===== src/rtl/vga_timing_pkg.sv =====
// Default 640x480@60 scan timing, shared flag bundle and window helper for the
// VGA timing generator.
package vga_timing_pkg;

    localparam int CNT_W = 10;

    localparam int DEF_H_ACTIVE = 640;
    localparam int DEF_H_FP     = 16;
    localparam int DEF_H_SYNC   = 96;
    localparam int DEF_H_BP     = 48;
    localparam int DEF_V_ACTIVE = 480;
    localparam int DEF_V_FP     = 10;
    localparam int DEF_V_SYNC   = 2;
    localparam int DEF_V_BP     = 33;

    localparam int DEF_H_TOTAL  = DEF_H_ACTIVE + DEF_H_FP + DEF_H_SYNC + DEF_H_BP;
    localparam int DEF_V_TOTAL  = DEF_V_ACTIVE + DEF_V_FP + DEF_V_SYNC + DEF_V_BP;

    localparam int DEF_HS_LO    = DEF_H_ACTIVE + DEF_H_FP;
    localparam int DEF_HS_HI    = DEF_HS_LO + DEF_H_SYNC - 1;
    localparam int DEF_VS_LO    = DEF_V_ACTIVE + DEF_V_FP;
    localparam int DEF_VS_HI    = DEF_VS_LO + DEF_V_SYNC - 1;

    localparam int DEF_COL_W    = 6;

    // Polarity-free flags: hs/vs mean "inside the sync window".
    typedef struct packed {
        logic hs;
        logic vs;
        logic active;
        logic first;
    } scan_flags_t;

    function automatic logic in_window(input logic [CNT_W-1:0] pos, input int lo, input int hi);
        return (int'(pos) >= lo) && (int'(pos) <= hi);
    endfunction

endpackage


===== src/rtl/vga_timing_gen_if.sv =====
// Frame-buffer link: the timing generator requests a pixel position, the
// frame buffer returns its colour a fixed number of pixel strobes later.
interface vga_timing_gen_if #(parameter int COL_W = 6);

    // No back-pressure: counters change on every pix_en, and colour_in must
    // carry the colour for a position exactly FB_LAT pix_en cycles after it.
    logic [9:0]       counter_H;
    logic [9:0]       counter_V;
    logic [COL_W-1:0] colour_in;

    modport master (output counter_H, output counter_V, input colour_in);
    modport slave  (input counter_H, input counter_V, output colour_in);

endinterface


===== src/rtl/vga_axis_counter.sv =====
// One scan axis: counts 0..MAX on enable and pulses wrap on the MAX->0 step.
module vga_axis_counter
    import vga_timing_pkg::*;
#(
    parameter int MAX = DEF_H_TOTAL - 1
) (
    input  logic             clk,
    input  logic             rst_n,
    input  logic             en,
    output logic [CNT_W-1:0] count,
    output logic             wrap
);

    logic [CNT_W-1:0] count_q, count_d;

    always_comb begin
        wrap    = en && (count_q == CNT_W'(MAX));
        count_d = count_q;
        if (wrap) begin
            count_d = '0;
        end else if (en) begin
            count_d = count_q + CNT_W'(1);
        end
    end

    always_ff @(posedge clk or negedge rst_n) begin
        if (!rst_n) begin
            count_q <= '0;
        end else begin
            count_q <= count_d;
        end
    end

    assign count = count_q;

endmodule


===== src/rtl/vga_timing_gen.sv =====
// Pixel-scan timing generator: drives scan position to the frame buffer and
// re-aligns sync/active flags with the returned colour before the pins.
module vga_timing_gen
    import vga_timing_pkg::*;
#(
    parameter int H_ACTIVE = DEF_H_ACTIVE,
    parameter int H_FP     = DEF_H_FP,
    parameter int H_SYNC   = DEF_H_SYNC,
    parameter int H_BP     = DEF_H_BP,
    parameter int V_ACTIVE = DEF_V_ACTIVE,
    parameter int V_FP     = DEF_V_FP,
    parameter int V_SYNC   = DEF_V_SYNC,
    parameter int V_BP     = DEF_V_BP,
    parameter bit SYNC_POL = 1'b0,
    parameter int FB_LAT   = 1,
    parameter int COL_W    = DEF_COL_W
) (
    input  logic              clk,
    input  logic              rst_n,
    input  logic              pix_en,
    vga_timing_gen_if.master  fb,
    output logic              hsync,
    output logic              vsync,
    output logic [COL_W-1:0]  rgb_out,
    output logic              display_on,
    output logic              frame_start,
    output logic [7:0]        frame_count
);

    localparam int H_TOTAL = H_ACTIVE + H_FP + H_SYNC + H_BP;
    localparam int V_TOTAL = V_ACTIVE + V_FP + V_SYNC + V_BP;
    localparam int HS_LO   = H_ACTIVE + H_FP;
    localparam int HS_HI   = HS_LO + H_SYNC - 1;
    localparam int VS_LO   = V_ACTIVE + V_FP;
    localparam int VS_HI   = VS_LO + V_SYNC - 1;

    logic [CNT_W-1:0] h_cnt, v_cnt;
    logic             h_wrap, v_wrap;

    vga_axis_counter #(.MAX(H_TOTAL - 1)) u_h_cnt (
        .clk   (clk),
        .rst_n (rst_n),
        .en    (pix_en),
        .count (h_cnt),
        .wrap  (h_wrap)
    );

    vga_axis_counter #(.MAX(V_TOTAL - 1)) u_v_cnt (
        .clk   (clk),
        .rst_n (rst_n),
        .en    (h_wrap),
        .count (v_cnt),
        .wrap  (v_wrap)
    );

    assign fb.counter_H = h_cnt;
    assign fb.counter_V = v_cnt;

    scan_flags_t raw_flags, dly_flags;

    always_comb begin
        raw_flags.hs     = in_window(h_cnt, HS_LO, HS_HI);
        raw_flags.vs     = in_window(v_cnt, VS_LO, VS_HI);
        raw_flags.active = (int'(h_cnt) < H_ACTIVE) && (int'(v_cnt) < V_ACTIVE);
        raw_flags.first  = (h_cnt == '0) && (v_cnt == '0);
    end

    // Flags ride alongside the frame-buffer read so they meet colour_in.
    if (FB_LAT == 0) begin : g_no_dly
        assign dly_flags = raw_flags;
    end else begin : g_dly
        scan_flags_t stage_q [FB_LAT];
        scan_flags_t stage_d [FB_LAT];

        always_comb begin
            for (int i = 0; i < FB_LAT; i++) begin
                stage_d[i] = stage_q[i];
            end
            if (pix_en) begin
                stage_d[0] = raw_flags;
                for (int i = 1; i < FB_LAT; i++) begin
                    stage_d[i] = stage_q[i-1];
                end
            end
        end

        always_ff @(posedge clk or negedge rst_n) begin
            if (!rst_n) begin
                for (int i = 0; i < FB_LAT; i++) begin
                    stage_q[i] <= '0;
                end
            end else begin
                stage_q <= stage_d;
            end
        end

        assign dly_flags = stage_q[FB_LAT-1];
    end

    logic             hsync_q, hsync_d;
    logic             vsync_q, vsync_d;
    logic [COL_W-1:0] rgb_q, rgb_d;
    logic             display_on_q, display_on_d;
    logic             frame_start_q, frame_start_d;
    logic [7:0]       frame_count_q, frame_count_d;
    logic             seen_wrap_q, seen_wrap_d;

    // seen_wrap keeps the first frame after reset from being counted.
    always_comb begin
        hsync_d       = hsync_q;
        vsync_d       = vsync_q;
        rgb_d         = rgb_q;
        display_on_d  = display_on_q;
        frame_start_d = frame_start_q;
        frame_count_d = frame_count_q;
        seen_wrap_d   = seen_wrap_q | v_wrap;
        if (pix_en) begin
            hsync_d       = dly_flags.hs ? SYNC_POL : ~SYNC_POL;
            vsync_d       = dly_flags.vs ? SYNC_POL : ~SYNC_POL;
            rgb_d         = dly_flags.active ? fb.colour_in : '0;
            display_on_d  = dly_flags.active;
            frame_start_d = dly_flags.first;
            if (dly_flags.first && seen_wrap_q) begin
                frame_count_d = frame_count_q + 8'd1;
            end
        end
    end

    always_ff @(posedge clk or negedge rst_n) begin
        if (!rst_n) begin
            hsync_q       <= ~SYNC_POL;
            vsync_q       <= ~SYNC_POL;
            rgb_q         <= '0;
            display_on_q  <= 1'b0;
            frame_start_q <= 1'b0;
            frame_count_q <= '0;
            seen_wrap_q   <= 1'b0;
        end else begin
            hsync_q       <= hsync_d;
            vsync_q       <= vsync_d;
            rgb_q         <= rgb_d;
            display_on_q  <= display_on_d;
            frame_start_q <= frame_start_d;
            frame_count_q <= frame_count_d;
            seen_wrap_q   <= seen_wrap_d;
        end
    end

    assign hsync       = hsync_q;
    assign vsync       = vsync_q;
    assign rgb_out     = rgb_q;
    assign display_on  = display_on_q;
    assign frame_start = frame_start_q;
    assign frame_count = frame_count_q;

endmodule

===== src/flat_wrapper.sv =====
// flat-port wrapper written by rule: the top's interface ports become plain ports
module vga_timing_gen_flat import vga_timing_pkg::*;
#(
    parameter int H_ACTIVE = DEF_H_ACTIVE,
    parameter int H_FP     = DEF_H_FP,
    parameter int H_SYNC   = DEF_H_SYNC,
    parameter int H_BP     = DEF_H_BP,
    parameter int V_ACTIVE = DEF_V_ACTIVE,
    parameter int V_FP     = DEF_V_FP,
    parameter int V_SYNC   = DEF_V_SYNC,
    parameter int V_BP     = DEF_V_BP,
    parameter bit SYNC_POL = 1'b0,
    parameter int FB_LAT   = 1,
    parameter int COL_W    = DEF_COL_W
)
  (clk, rst_n, pix_en, hsync, vsync, rgb_out, display_on, frame_start, frame_count, fb_counter_H, fb_counter_V, fb_colour_in);
  vga_timing_gen_if #(.COL_W(COL_W)) fb_i ();
  input  logic clk;
  input  logic rst_n;
  input  logic pix_en;
  output logic hsync;
  output logic vsync;
  output logic [COL_W-1:0] rgb_out;
  output logic display_on;
  output logic frame_start;
  output logic [7:0] frame_count;
  output wire logic [$bits(fb_i.counter_H)-1:0] fb_counter_H;
  output wire logic [$bits(fb_i.counter_V)-1:0] fb_counter_V;
  input wire logic [$bits(fb_i.colour_in)-1:0] fb_colour_in;
  assign fb_counter_H = fb_i.counter_H;
  assign fb_counter_V = fb_i.counter_V;
  assign fb_i.colour_in = fb_colour_in;
  vga_timing_gen #(.H_ACTIVE(H_ACTIVE), .H_FP(H_FP), .H_SYNC(H_SYNC), .H_BP(H_BP), .V_ACTIVE(V_ACTIVE), .V_FP(V_FP), .V_SYNC(V_SYNC), .V_BP(V_BP), .SYNC_POL(SYNC_POL), .FB_LAT(FB_LAT), .COL_W(COL_W)) u_core (.clk(clk), .rst_n(rst_n), .pix_en(pix_en), .fb(fb_i), .hsync(hsync), .vsync(vsync), .rgb_out(rgb_out), .display_on(display_on), .frame_start(frame_start), .frame_count(frame_count));
endmodule

===== config.mk =====
export PLATFORM = asap7
export DESIGN_NAME = vga_timing_gen_flat
export DESIGN_NICKNAME = d
export VERILOG_FILES = /design/src/rtl/vga_timing_pkg.sv /design/src/rtl/vga_timing_gen_if.sv /design/src/rtl/vga_axis_counter.sv /design/src/rtl/vga_timing_gen.sv /design/src/flat_wrapper.sv
export SDC_FILE = /design/constraint.sdc
export NUM_CORES = 1
export LEC_CHECK = 0
export ABC_AREA = 1
export BUFFER_PORTS_ARGS = -buffer_cell BUFx2_ASAP7_75t_R
export CAP_MARGIN = 30
export CORE_AREA = 1 1 12.3 6.9
export CORNER = TC
export CTS_CLUSTER_SIZE = 14
export DETAILED_ROUTE_END_ITERATION = 6
export DIE_AREA = 0 0 13.3 7.9
export GPL_TIMING_DRIVEN = 0
export HOLD_SLACK_MARGIN = 15.0
export PLACE_DENSITY = 0.83
export SETUP_SLACK_MARGIN = 10.0
export SLEW_MARGIN = 20
export SYNTH_ARGS = -nofsm -noshare
export SYNTH_HDL_FRONTEND = slang
export SYNTH_SLANG_ARGS = --single-unit

===== constraint.sdc =====
# times in ps, capacitances in fF
create_clock -name clk -period 561 [get_ports clk]
set_input_delay 56.1 -clock clk [delete_from_list [all_inputs] [get_ports clk]]
set_output_delay 56.1 -clock clk [all_outputs]
set_load 1 [all_outputs]

==> results.md, run 1 <==
- Yosys Warn Count: 1
- Switch share: 0.386
- Main synth FF type: DFFASRHQNx1
- Dominant cell by count in the synthesized netlist: DFFASRHQNx1
- Initial Util: 0.558
- Crit path time final: 262 ps
- NetSw: 0.0000762 W
- WHS: 16.2 ps
- Sequential cell area fraction in the yosys report: 0.458
- Int Power: 0.000121 W
- Router iterations before antenna repair: 2
- Detailed-route wire length: 616 µm
- Arr. time, crit path: 302 ps
- CP max stage delay: 82 ps
- Hold Crit Start: fb_colour_in[5]
- Hold path endpoint: u_core.rgb_out[5]$_DFFE_PN0P_
- Die Ht: 7.90 µm
- Top cells by area, synth: DFFASRHQNx1 (46%), NAND3x1 (5.9%), INVx1 (5.2%)
- Final Hold Viols: 0
- Congestion Overflow GR: 0
- Hold Crit Depth: 2
- Core box area: 63.7 µm²
- Dpl hpwl: 494 µm
- Proportion of layout cells with a drive suffix above 1: 0.333
- GPL Wtd Cong: roughly 0.52
- Vias in the first global route: 2107
- Mean Syn Cell Area: 0.155 µm²
- PortBufs: 45
- Crit path cell chain: NOR2x2, NAND3x1, NOR2x1, AOI21x1, OA21x2
- Unique cell type count in the Yosys netlist: 38
- Slew headroom: 0.356
- First-pass GRT wire length: 1.01 mm
- FF-to-FF Start: u_core.u_h_cnt.count[1]$_DFFE_PN0P_
- Worst slew pin tran: 206 ps
- R2R Path End: u_core.u_h_cnt.count[8]$_DFFE_PN0P_
- CTS buffer count: 5
- Global Route Usage Sum: 0.0764
- # setup viols final: 0
- Pin count of the biggest net entering global routing: 44
- Row cnt: 21
- Critical-path maximum fanout: 7
- TritonCTS clock tree: built
- Setup slack, reg-to-reg: 299 ps
- Worst setup margin: between 200 and 300 ps
- Fmax: between 3 and 4 GHz
- Status: completed
- Comb pwr share: 0.339
- # diodes: 0
- Power Dens Cells: 4610 mW/mm²
- CTS clk-pin slew, worst paths: 26 ps
- Setup CP Type: register to register
- Routed Antenna Nets: 0
- Via count: 2298
- HP Class: input port to register
- Post-synthesis register bit count: 43
- H-tree depth: 2
- Max Cap Viol: 0
- 1st-iter DRT viols: 23
- Clock Power Share: 0.239
- Max Buffers Root-to-Sink: 2
- CP Capture Type: register
- CP max stage cell: DFFASRHQNx1
- Slew Limit Fails: 0
- Drt drc: 0
- RSZ-0062 raised after global routing: no
- Post-Syn Instances: 229
- Setup_tns: 0 ps
- Clock sinks: 43
- Pre-CTS setup slack: 307 ps
- Critical Path Start Type: register
- Post-CTS setup buffer count: 0
- Clk Latency, worst-skew pair: 57 ps
- Die W: roughly 13 µm
- Yosys top cell by area: DFFASRHQNx1
- Post-synth ARST share: 1.00
- Seq pwr share: 0.422
- Most frequent cells after synthesis: DFFASRHQNx1 (43), INVx1 (42), NOR2x1 (19)
- Root Driver: BUFx4
- Leak: 32.1 nW
- Synth top area share: 0.458
- R2r worst-path depth: 5
- Post-DR vias/cell: 6.23
- Synthesized cell area: approximately 36 µm²
- Die Footprint: 105 µm²
- Avg WL per Cell: 1.67 µm
- Final setup skew: around 4 ps
- Worst path required time: 601 ps
- Nets@finish: 336
- I/O Pins: 47
- P&R area growth vs syn: 20.5%
- Peak supply drop: 0.00475 V
- Fin crit share: 0.467
## state kept, by name, summed over array words and instances, names as in the netlist
name	count
u_core.vsync	1
u_core.frame_count	8
u_core.dly_flags	4
u_core.hsync	1
u_core.rgb_out	6
u_core.u_h_cnt.count	10
u_core.display_on	1
u_core.u_v_cnt.count	10
u_core.frame_start	1
u_core.seen_wrap_q	1
## power by group through the flow
stage               logic [W]  registers (W)  clock network, W
global placement    0.0000658      0.0000852                 0
CTS                 0.0000669      0.0000833         0.0000474
finish              0.0000670      0.0000833         0.0000473
global route        0.0000705      0.0000838         0.0000499
detailed placement  0.0000666      0.0000853                 0
floorplan           0.0000519      0.0000847                 0
## cells in the final DEF, fill, tap and decap left out, types with 3 or more instances in the layout
| cell type | n |
|---|---|
| AND2x2 | 12 |
| AO21x1 | 7 |
| AO22x1 | 6 |
| AOI21x1 | 6 |
| BUFx2 | 51 |
| BUFx4 | 5 |
| DFFASRHQNx1 | 43 |
| INVx1 | 42 |
| INVx3 | 3 |
| NAND2x1 | 13 |
| NAND2x2 | 3 |
| NAND3x1 | 13 |
| NOR2x1 | 19 |
| NOR2x2 | 5 |
| NOR3x1 | 3 |
| NOR3x2 | 3 |
| OA21x2 | 4 |
| OAI21x1 | 7 |
| OR3x1 | 5 |
| TIEHIx1 | 43 |
| XOR2x2 | 11 |
## kinds of logic (layout without fill, tap and decap cells)
group / after synthesis / count (layout) / share of synthesized area
AND/OR/NAND/NOR: 85 / 85 / 0.285
buffers and inverters: 52 / 108 / 0.0812
flip-flops: 43 / 43 / 0.458
AO/OA/AOI/OAI: 35 / 35 / 0.115
XOR/XNOR: 13 / 13 / 0.0590
other: 1 / 43 / 0.00123
## timing repair
action / in CTS / in global routing
resized for setup: 0 / 0
endpoints found under the hold margin: 1 / 3
hold buffers: 1 / 3
## worst max-delay path, delay by kind of cell (launching register included)
family / cells / cell delay, ps
AO/OA/AOI/OAI: 2 / 41
flip-flops: 1 / 82
AND/OR/NAND/NOR: 3 / 118
## worst max path at each step
stage,from,end,slack [ps],depth (start not counted)
after floorplan,u_core.u_h_cnt.count[1]$_DFFE_PN0P_,u_core.u_v_cnt.count[8]$_DFFE_PN0P_,323,6
after global placement,u_core.u_h_cnt.count[1]$_DFFE_PN0P_,u_core.u_v_cnt.count[8]$_DFFE_PN0P_,310,6
after detailed placement,u_core.u_v_cnt.count[3]$_DFFE_PN0P_,u_core.u_v_cnt.count[7]$_DFFE_PN0P_,307,6
after CTS,u_core.u_h_cnt.count[1]$_DFFE_PN0P_,u_core.u_h_cnt.count[8]$_DFFE_PN0P_,303,5
after global routing,u_core.u_h_cnt.count[1]$_DFFE_PN0P_,u_core.u_h_cnt.count[8]$_DFFE_PN0P_,291,5
final,u_core.u_h_cnt.count[1]$_DFFE_PN0P_,u_core.u_h_cnt.count[8]$_DFFE_PN0P_,299,5
## metrics by stage
stage | utilization | instances | cell area [µm²] | total power [W]
detailed placement | 0.658 | 358 | 41.9 | 0.000152
global placement | 0.658 | 358 | 41.9 | 0.000151
finish | 0.673 | 369 | 42.9 | 0.000198
floorplan | - | 271 | 37.4 | 0.000137
CTS | 0.670 | 366 | 42.6 | 0.000198
global route | 0.673 | 369 | 42.9 | 0.000204
## cell type report
type                            count  area (µm²)
Buffer                              6       0.758
Clock buffer                        5       0.510
Clock inverter                      2       0.160
Fill cell                         355        20.8
Inverter                           46        2.13
Multi-Input combinational cell    133        16.3
Sequential cell                    43        16.3
Tap cell                           42        1.22
Tie cell                           43        1.88
Timing Repair Buffer               49        3.57
## routing by layer
layer / GRT usage / vias up / wire length (µm)
M2: 0.198 / 1240 / 266
M4: 0.0286 / 29 / 71
M1: - / 861 / -
M3: 0.130 / 168 / 255
M6: 0 / 0 / 0
M5: 0.0216 / 0 / 23
M7: 0 / - / 0
(Power assumes the default switching activity.)
==> run 2, diff against run 1 <==
- clock period: 561 -> 270 ps (I/O delays scaled with it)
==> results.md, run 2 (same netlist as run 1, synthesis figures left out) <==
- Final Hold Viols: 0
- 1st-iter DRT viols: 14
- First-pass GRT wire length: around 1.0 mm
- Worst slew pin tran: 200 ps
- Leak: 34.0 nW
- Arr. time, crit path: 285 ps
- Max Cap Viol: 0
- CTS clk-pin slew, worst paths: 24 ps
- Avg WL per Cell: between 1.5 and 2 µm
- Root Driver: BUFx4
- Congestion Overflow GR: 0
- Global Route Usage Sum: 0.0783
- Critical-path maximum fanout: 4
- Fin crit share: 0.911
- Most common cell after layout, fill and taps aside: BUFx2
- Peak supply drop: 0.0104 V
- P&R area growth vs syn: 24.6%
- Routed Antenna Nets: 0
- Dpl hpwl: approximately 490 µm
- # diodes: 0
- Nets@finish: 352
- Placed cells: about 360
- H-tree depth: 2
- Most frequent cells in the layout: BUFx2 (60), DFFASRHQNx1 (43), TIEHIx1 (43)
- Pin count of the biggest net entering global routing: 44
- Fmax: 4.07 GHz
- Post-DR vias/cell: 6.16
- Die Ht: 7.90 µm
- Setup_tns: 0 ps
- GPL Wtd Cong: around 0.52
- CP Capture Type: register
- Worst path required time: 310 ps
- Clock sinks: 43
- Detailed-route wire length: 635 µm
- Clk Latency, worst-skew pair: 57 ps
- Row cnt: 21
- TritonCTS clock tree: built
- Initial Util: 0.558
- Proportion of layout cells with a drive suffix above 1: 0.367
- Max Buffers Root-to-Sink: 2
- Die W: 13.3 µm
- Pre-CTS setup slack: 15.6 ps
- Core box area: 63.7 µm²
- Slew headroom: 0.375
- Setup CP Type: register to register
- Critical Path Start Type: register
- Vias in the first global route: between 2000 and 2500
- I/O Pins: 47
- Power Dens Cells: 9810 mW/mm²
- Die Footprint: 105 µm²
- CTS buffer count: 5
- Router iterations before antenna repair: 2
- Crit path time final: 246 ps
- # setup viols final: 0
- PortBufs: 45
- HP Class: input port to asynchronous set/reset pin
- Status: completed
- Drt drc: 0
- Via count: 2373
- Fin cells: slightly below 400
- RSZ-0062 raised after global routing: no
- Worst setup margin: approximately 24 ps
- Final setup skew: 3.59 ps
- Slew Limit Fails: 0
## run 2: cell count changes in the layout (fill, tap and decap cells not counted)
cell     previous run  this run
BUFx3               1         7
NAND3x1            13        12
BUFx6f              1         2
NAND3x2             2         3
BUFx2              51        60
## run 2: critical path: stages, from the launching register on
cell         delay [ps]
DFFASRHQNx1          86
AND2x2               37
NAND3x1              19
NOR2x1               31
NAND2x1              27
OAI21x1              17
NOR2x1               11
## run 2: final cells by class
type	instances	area, µm²
Fill cell	349	19.4
Multi-Input combinational cell	133	16.5
Sequential cell	43	16.3
Timing Repair Buffer	65	4.90
Inverter	46	2.13
Tie cell	43	1.88
Tap cell	42	1.22
Buffer	6	0.758
Clock buffer	5	0.510
Clock inverter	2	0.160
## run 2: timing repair
| item | 4_1_cts | 5_1_grt |
|---|---|---|
| setup buffers | 0 | 7 |
| gates resized for setup | 0 | 1 |
| hold buffers | 13 | 0 |
| endpoints found under the setup margin | 0 | 3 |
| endpoints found under the hold margin | 47 | 0 |
## run 2: final timing paths
check	start	slack [ps]	end	cells past startpoint
setup / recovery	u_core.u_v_cnt.count[4]$_DFFE_PN0P_	24	u_core.u_v_cnt.count[9]$_DFFE_PN0P_	6
hold / removal	rst_n	13	u_core.u_v_cnt.count[0]$_DFFE_PN0P_	2
setup reg to reg	u_core.u_v_cnt.count[4]$_DFFE_PN0P_	24	u_core.u_v_cnt.count[9]$_DFFE_PN0P_	6
hold reg to reg	u_core.frame_count[6]$_DFFE_PN0P_	59	u_core.frame_count[6]$_DFFE_PN0P_	1
max in group asynchronous	rst_n	169	u_core.hsync$_DFFE_PN1P_	2
min in group clk	fb_colour_in[3]	19	u_core.rgb_out[3]$_DFFE_PN0P_	4
## run 2: metal layers
layer	global-route usage	routed length, µm	vias to the layer above
M1	-	-	891
M2	0.202	272	1288
M3	0.136	269	165
M4	0.0274	69	29
M5	0.0216	23	0
M6	0	0	0
M7	0	0	-
## run 2: power by group
part           internal [W]  switching, W  leakage (nW)
combinational     0.0000769     0.0000890          26.0
sequential         0.000155     0.0000151          7.19
clock             0.0000371     0.0000614         0.776
total              0.000269      0.000166          34.0
## run 2: per-stage QoR
step,util,instance area (µm²),hold WS (ps),total power [W]
6_report,0.696,44.3,13.0,0.000435
2_1_floorplan,-,37.4,0.332,0.000284
3_3_place_gp,0.658,41.9,50.3,0.000314
3_5_place_dp,0.658,41.9,50.7,0.000316
5_1_grt,0.696,44.3,16.7,0.000448
4_1_cts,0.683,43.5,19.2,0.000413
==> run 3, diff against run 2 <==
==> constraint.sdc (replaced) <==
# times in ps, capacitances in fF
create_clock -name clk -period 270 [get_ports clk]
set_input_delay 54 -clock clk [delete_from_list [all_inputs] [get_ports clk]]
set_output_delay 54 -clock clk [all_outputs]
set_load 1 [all_outputs]
==> results.md, run 3 (same netlist as run 1, synthesis figures left out) <==
- # setup viols final: 0
- Switch share: 0.380
- CP Capture Type: output port
- Fillers: 352
- Most frequent cells in the layout: BUFx2 (53), DFFASRHQNx1 (43), TIEHIx1 (43)
- H-tree depth: 2
- Die W: 13.3 µm
- Clock sinks: 43
- Global Route Usage Sum: 0.0773
- Slew Limit Fails: 0
- Row cnt: 21
- Clk Latency, worst-skew pair: 57 ps
- Detailed-route wire length: about 630 µm
- Routed wl M3: 263 µm
- Drt drc: 0
- Critical-path maximum fanout: 4
- Top Metal Used: M5
- Nets@finish: ~350
- Fmax: 3.96 GHz
- CTS clk-pin slew, worst paths: around 24 ps
- GPL Wtd Cong: roughly 0.52
- Via count: 2339
- Setup_tns: 0 ps
- NetSw: 0.000165 W
- Congestion Overflow GR: 0
- Power Dens Cells: 9870 mW/mm²
- Worst path required time: roughly 220 ps
- Final Hold Viols: 0
- Root Driver: BUFx4
- TritonCTS clock tree: built
- Comb pwr share: 0.379
- I/O Pins: 47
- Max Cap Viol: 0
- Proportion of layout cells with a drive suffix above 1: 0.354
- Arr. time, crit path: ~200 ps
- Int Power: around 0.00027 W
- 1st-iter DRT viols: 29
- Tot Pwr: 0.000433 W
- Die Footprint: 105 µm²
- Die Ht: 7.90 µm
- Router iterations before antenna repair: 2
- Pin count of the biggest net entering global routing: 44
- Core box area: 63.7 µm²
- Dpl hpwl: 494 µm
- Vias in the first global route: 2133
- Critical Path Start Type: register
- Peak supply drop: 0.0104 V
- Routed Antenna Nets: 0
- Worst slew pin tran: 202 ps
- Crit path time final: 252 ps
- HP Class: input port to asynchronous set/reset pin
- Post-DR vias/cell: 6.19
- Most common cell after layout, fill and taps aside: BUFx2
- Final setup skew: 3.91 ps
- Seq pwr share: 0.394
- DR WL M4: 75 µm
- Initial Util: 0.558
- First-pass GRT wire length: 1.02 mm
- P&R area growth vs syn: 23.2%
- RSZ-0062 raised after global routing: no
- Setup CP Type: register to output port
- Fin crit share: 0.935
- Status: completed
- Setup slack, reg-to-reg: roughly 24 ps
- Clock Power Share: 0.226
- Slew headroom: 0.367
- Avg WL per Cell: 1.66 µm
- # diodes: 0
- Leak: ~33 nW
- M2 WL: 265 µm
- Max Buffers Root-to-Sink: 2
- CTS buffer count: 5
- PortBufs: 45
==> run 3: metrics by stage <==
stage / hold slack [ps] / worst slack [ps] / area [µm²] / utilization / std cells
floorplan: 27.3 / 31.7 / 37.4 / - / 271
global placement: 58.7 / 18.8 / 41.9 / 0.658 / 358
detailed placement: 59.0 / 15.6 / 41.9 / 0.658 / 358
CTS: 29.4 / 11.8 / 43.0 / 0.675 / 371
global route: 26.2 / 10.4 / 43.8 / 0.688 / 378
finish: 23.5 / 17.5 / 43.8 / 0.688 / 378
==> run 3: what timing repair did <==
item                       in CTS  in global routing
setup buffers                   0                  7
resized for setup               0                  1
setup endpoints to repair       0                  3
hold endpoints to repair        6                  0
hold buffers                    6                  0
==> run 3: layout make-up <==
| type | count | area (µm²) | area share |
|---|---|---|---|
| Buffer | 6 | 0.758 | 0.0173 |
| Sequential cell | 43 | 16.3 | 0.372 |
| Inverter | 46 | 2.13 | 0.0486 |
| Clock inverter | 2 | 0.160 | 0.00366 |
| Tap cell | 42 | 1.22 | 0.0280 |
| Clock buffer | 5 | 0.510 | 0.0116 |
| Multi-Input combinational cell | 133 | 16.5 | 0.376 |
| Tie cell | 43 | 1.88 | 0.0429 |
| Timing Repair Buffer | 58 | 4.39 | 0.100 |
==> run 3: final timing paths <==
| check | start | endpoint | depth (start not counted) |
|---|---|---|---|
| max | u_core.u_v_cnt.count[4]$_DFFE_PN0P_ | fb_counter_V[4] | 2 |
| min | rst_n | u_core.u_v_cnt.count[3]$_DFFE_PN0P_ | 1 |
| max reg2reg | u_core.u_v_cnt.count[1]$_DFFE_PN0P_ | u_core.u_v_cnt.count[7]$_DFFE_PN0P_ | 6 |
| min reg2reg | u_core.frame_count[6]$_DFFE_PN0P_ | u_core.frame_count[6]$_DFFE_PN0P_ | 1 |
| max in group asynchronous | rst_n | u_core.hsync$_DFFE_PN1P_ | 1 |
| min in group clk | fb_colour_in[3] | u_core.rgb_out[3]$_DFFE_PN0P_ | 3 |
==> run 3: per-layer routing <==
metal	global-route usage	vias up
M7	0	-
M6	0	0
M5	0.0216	0
M4	0.0274	29
M3	0.133	172
M2	0.200	1261
M1	-	877
==> run 3: critical path: stages, from the launching register on <==
cell and delay, ps:
DFFASRHQNx1 86, INVx1 31, BUFx2 26
==> run 3: power groups by stage <==
stage / Sequential, W / Combinational (W) / Clock [W]
6_report: 0.000171 / 0.000164 / 0.0000979
5_1_grt: 0.000171 / 0.000172 / 0.000104
4_1_cts: 0.000173 / 0.000140 / 0.0000986
3_5_place_dp: 0.000177 / 0.000138 / 0
3_3_place_gp: 0.000177 / 0.000137 / 0
2_1_floorplan: 0.000176 / 0.000108 / 0
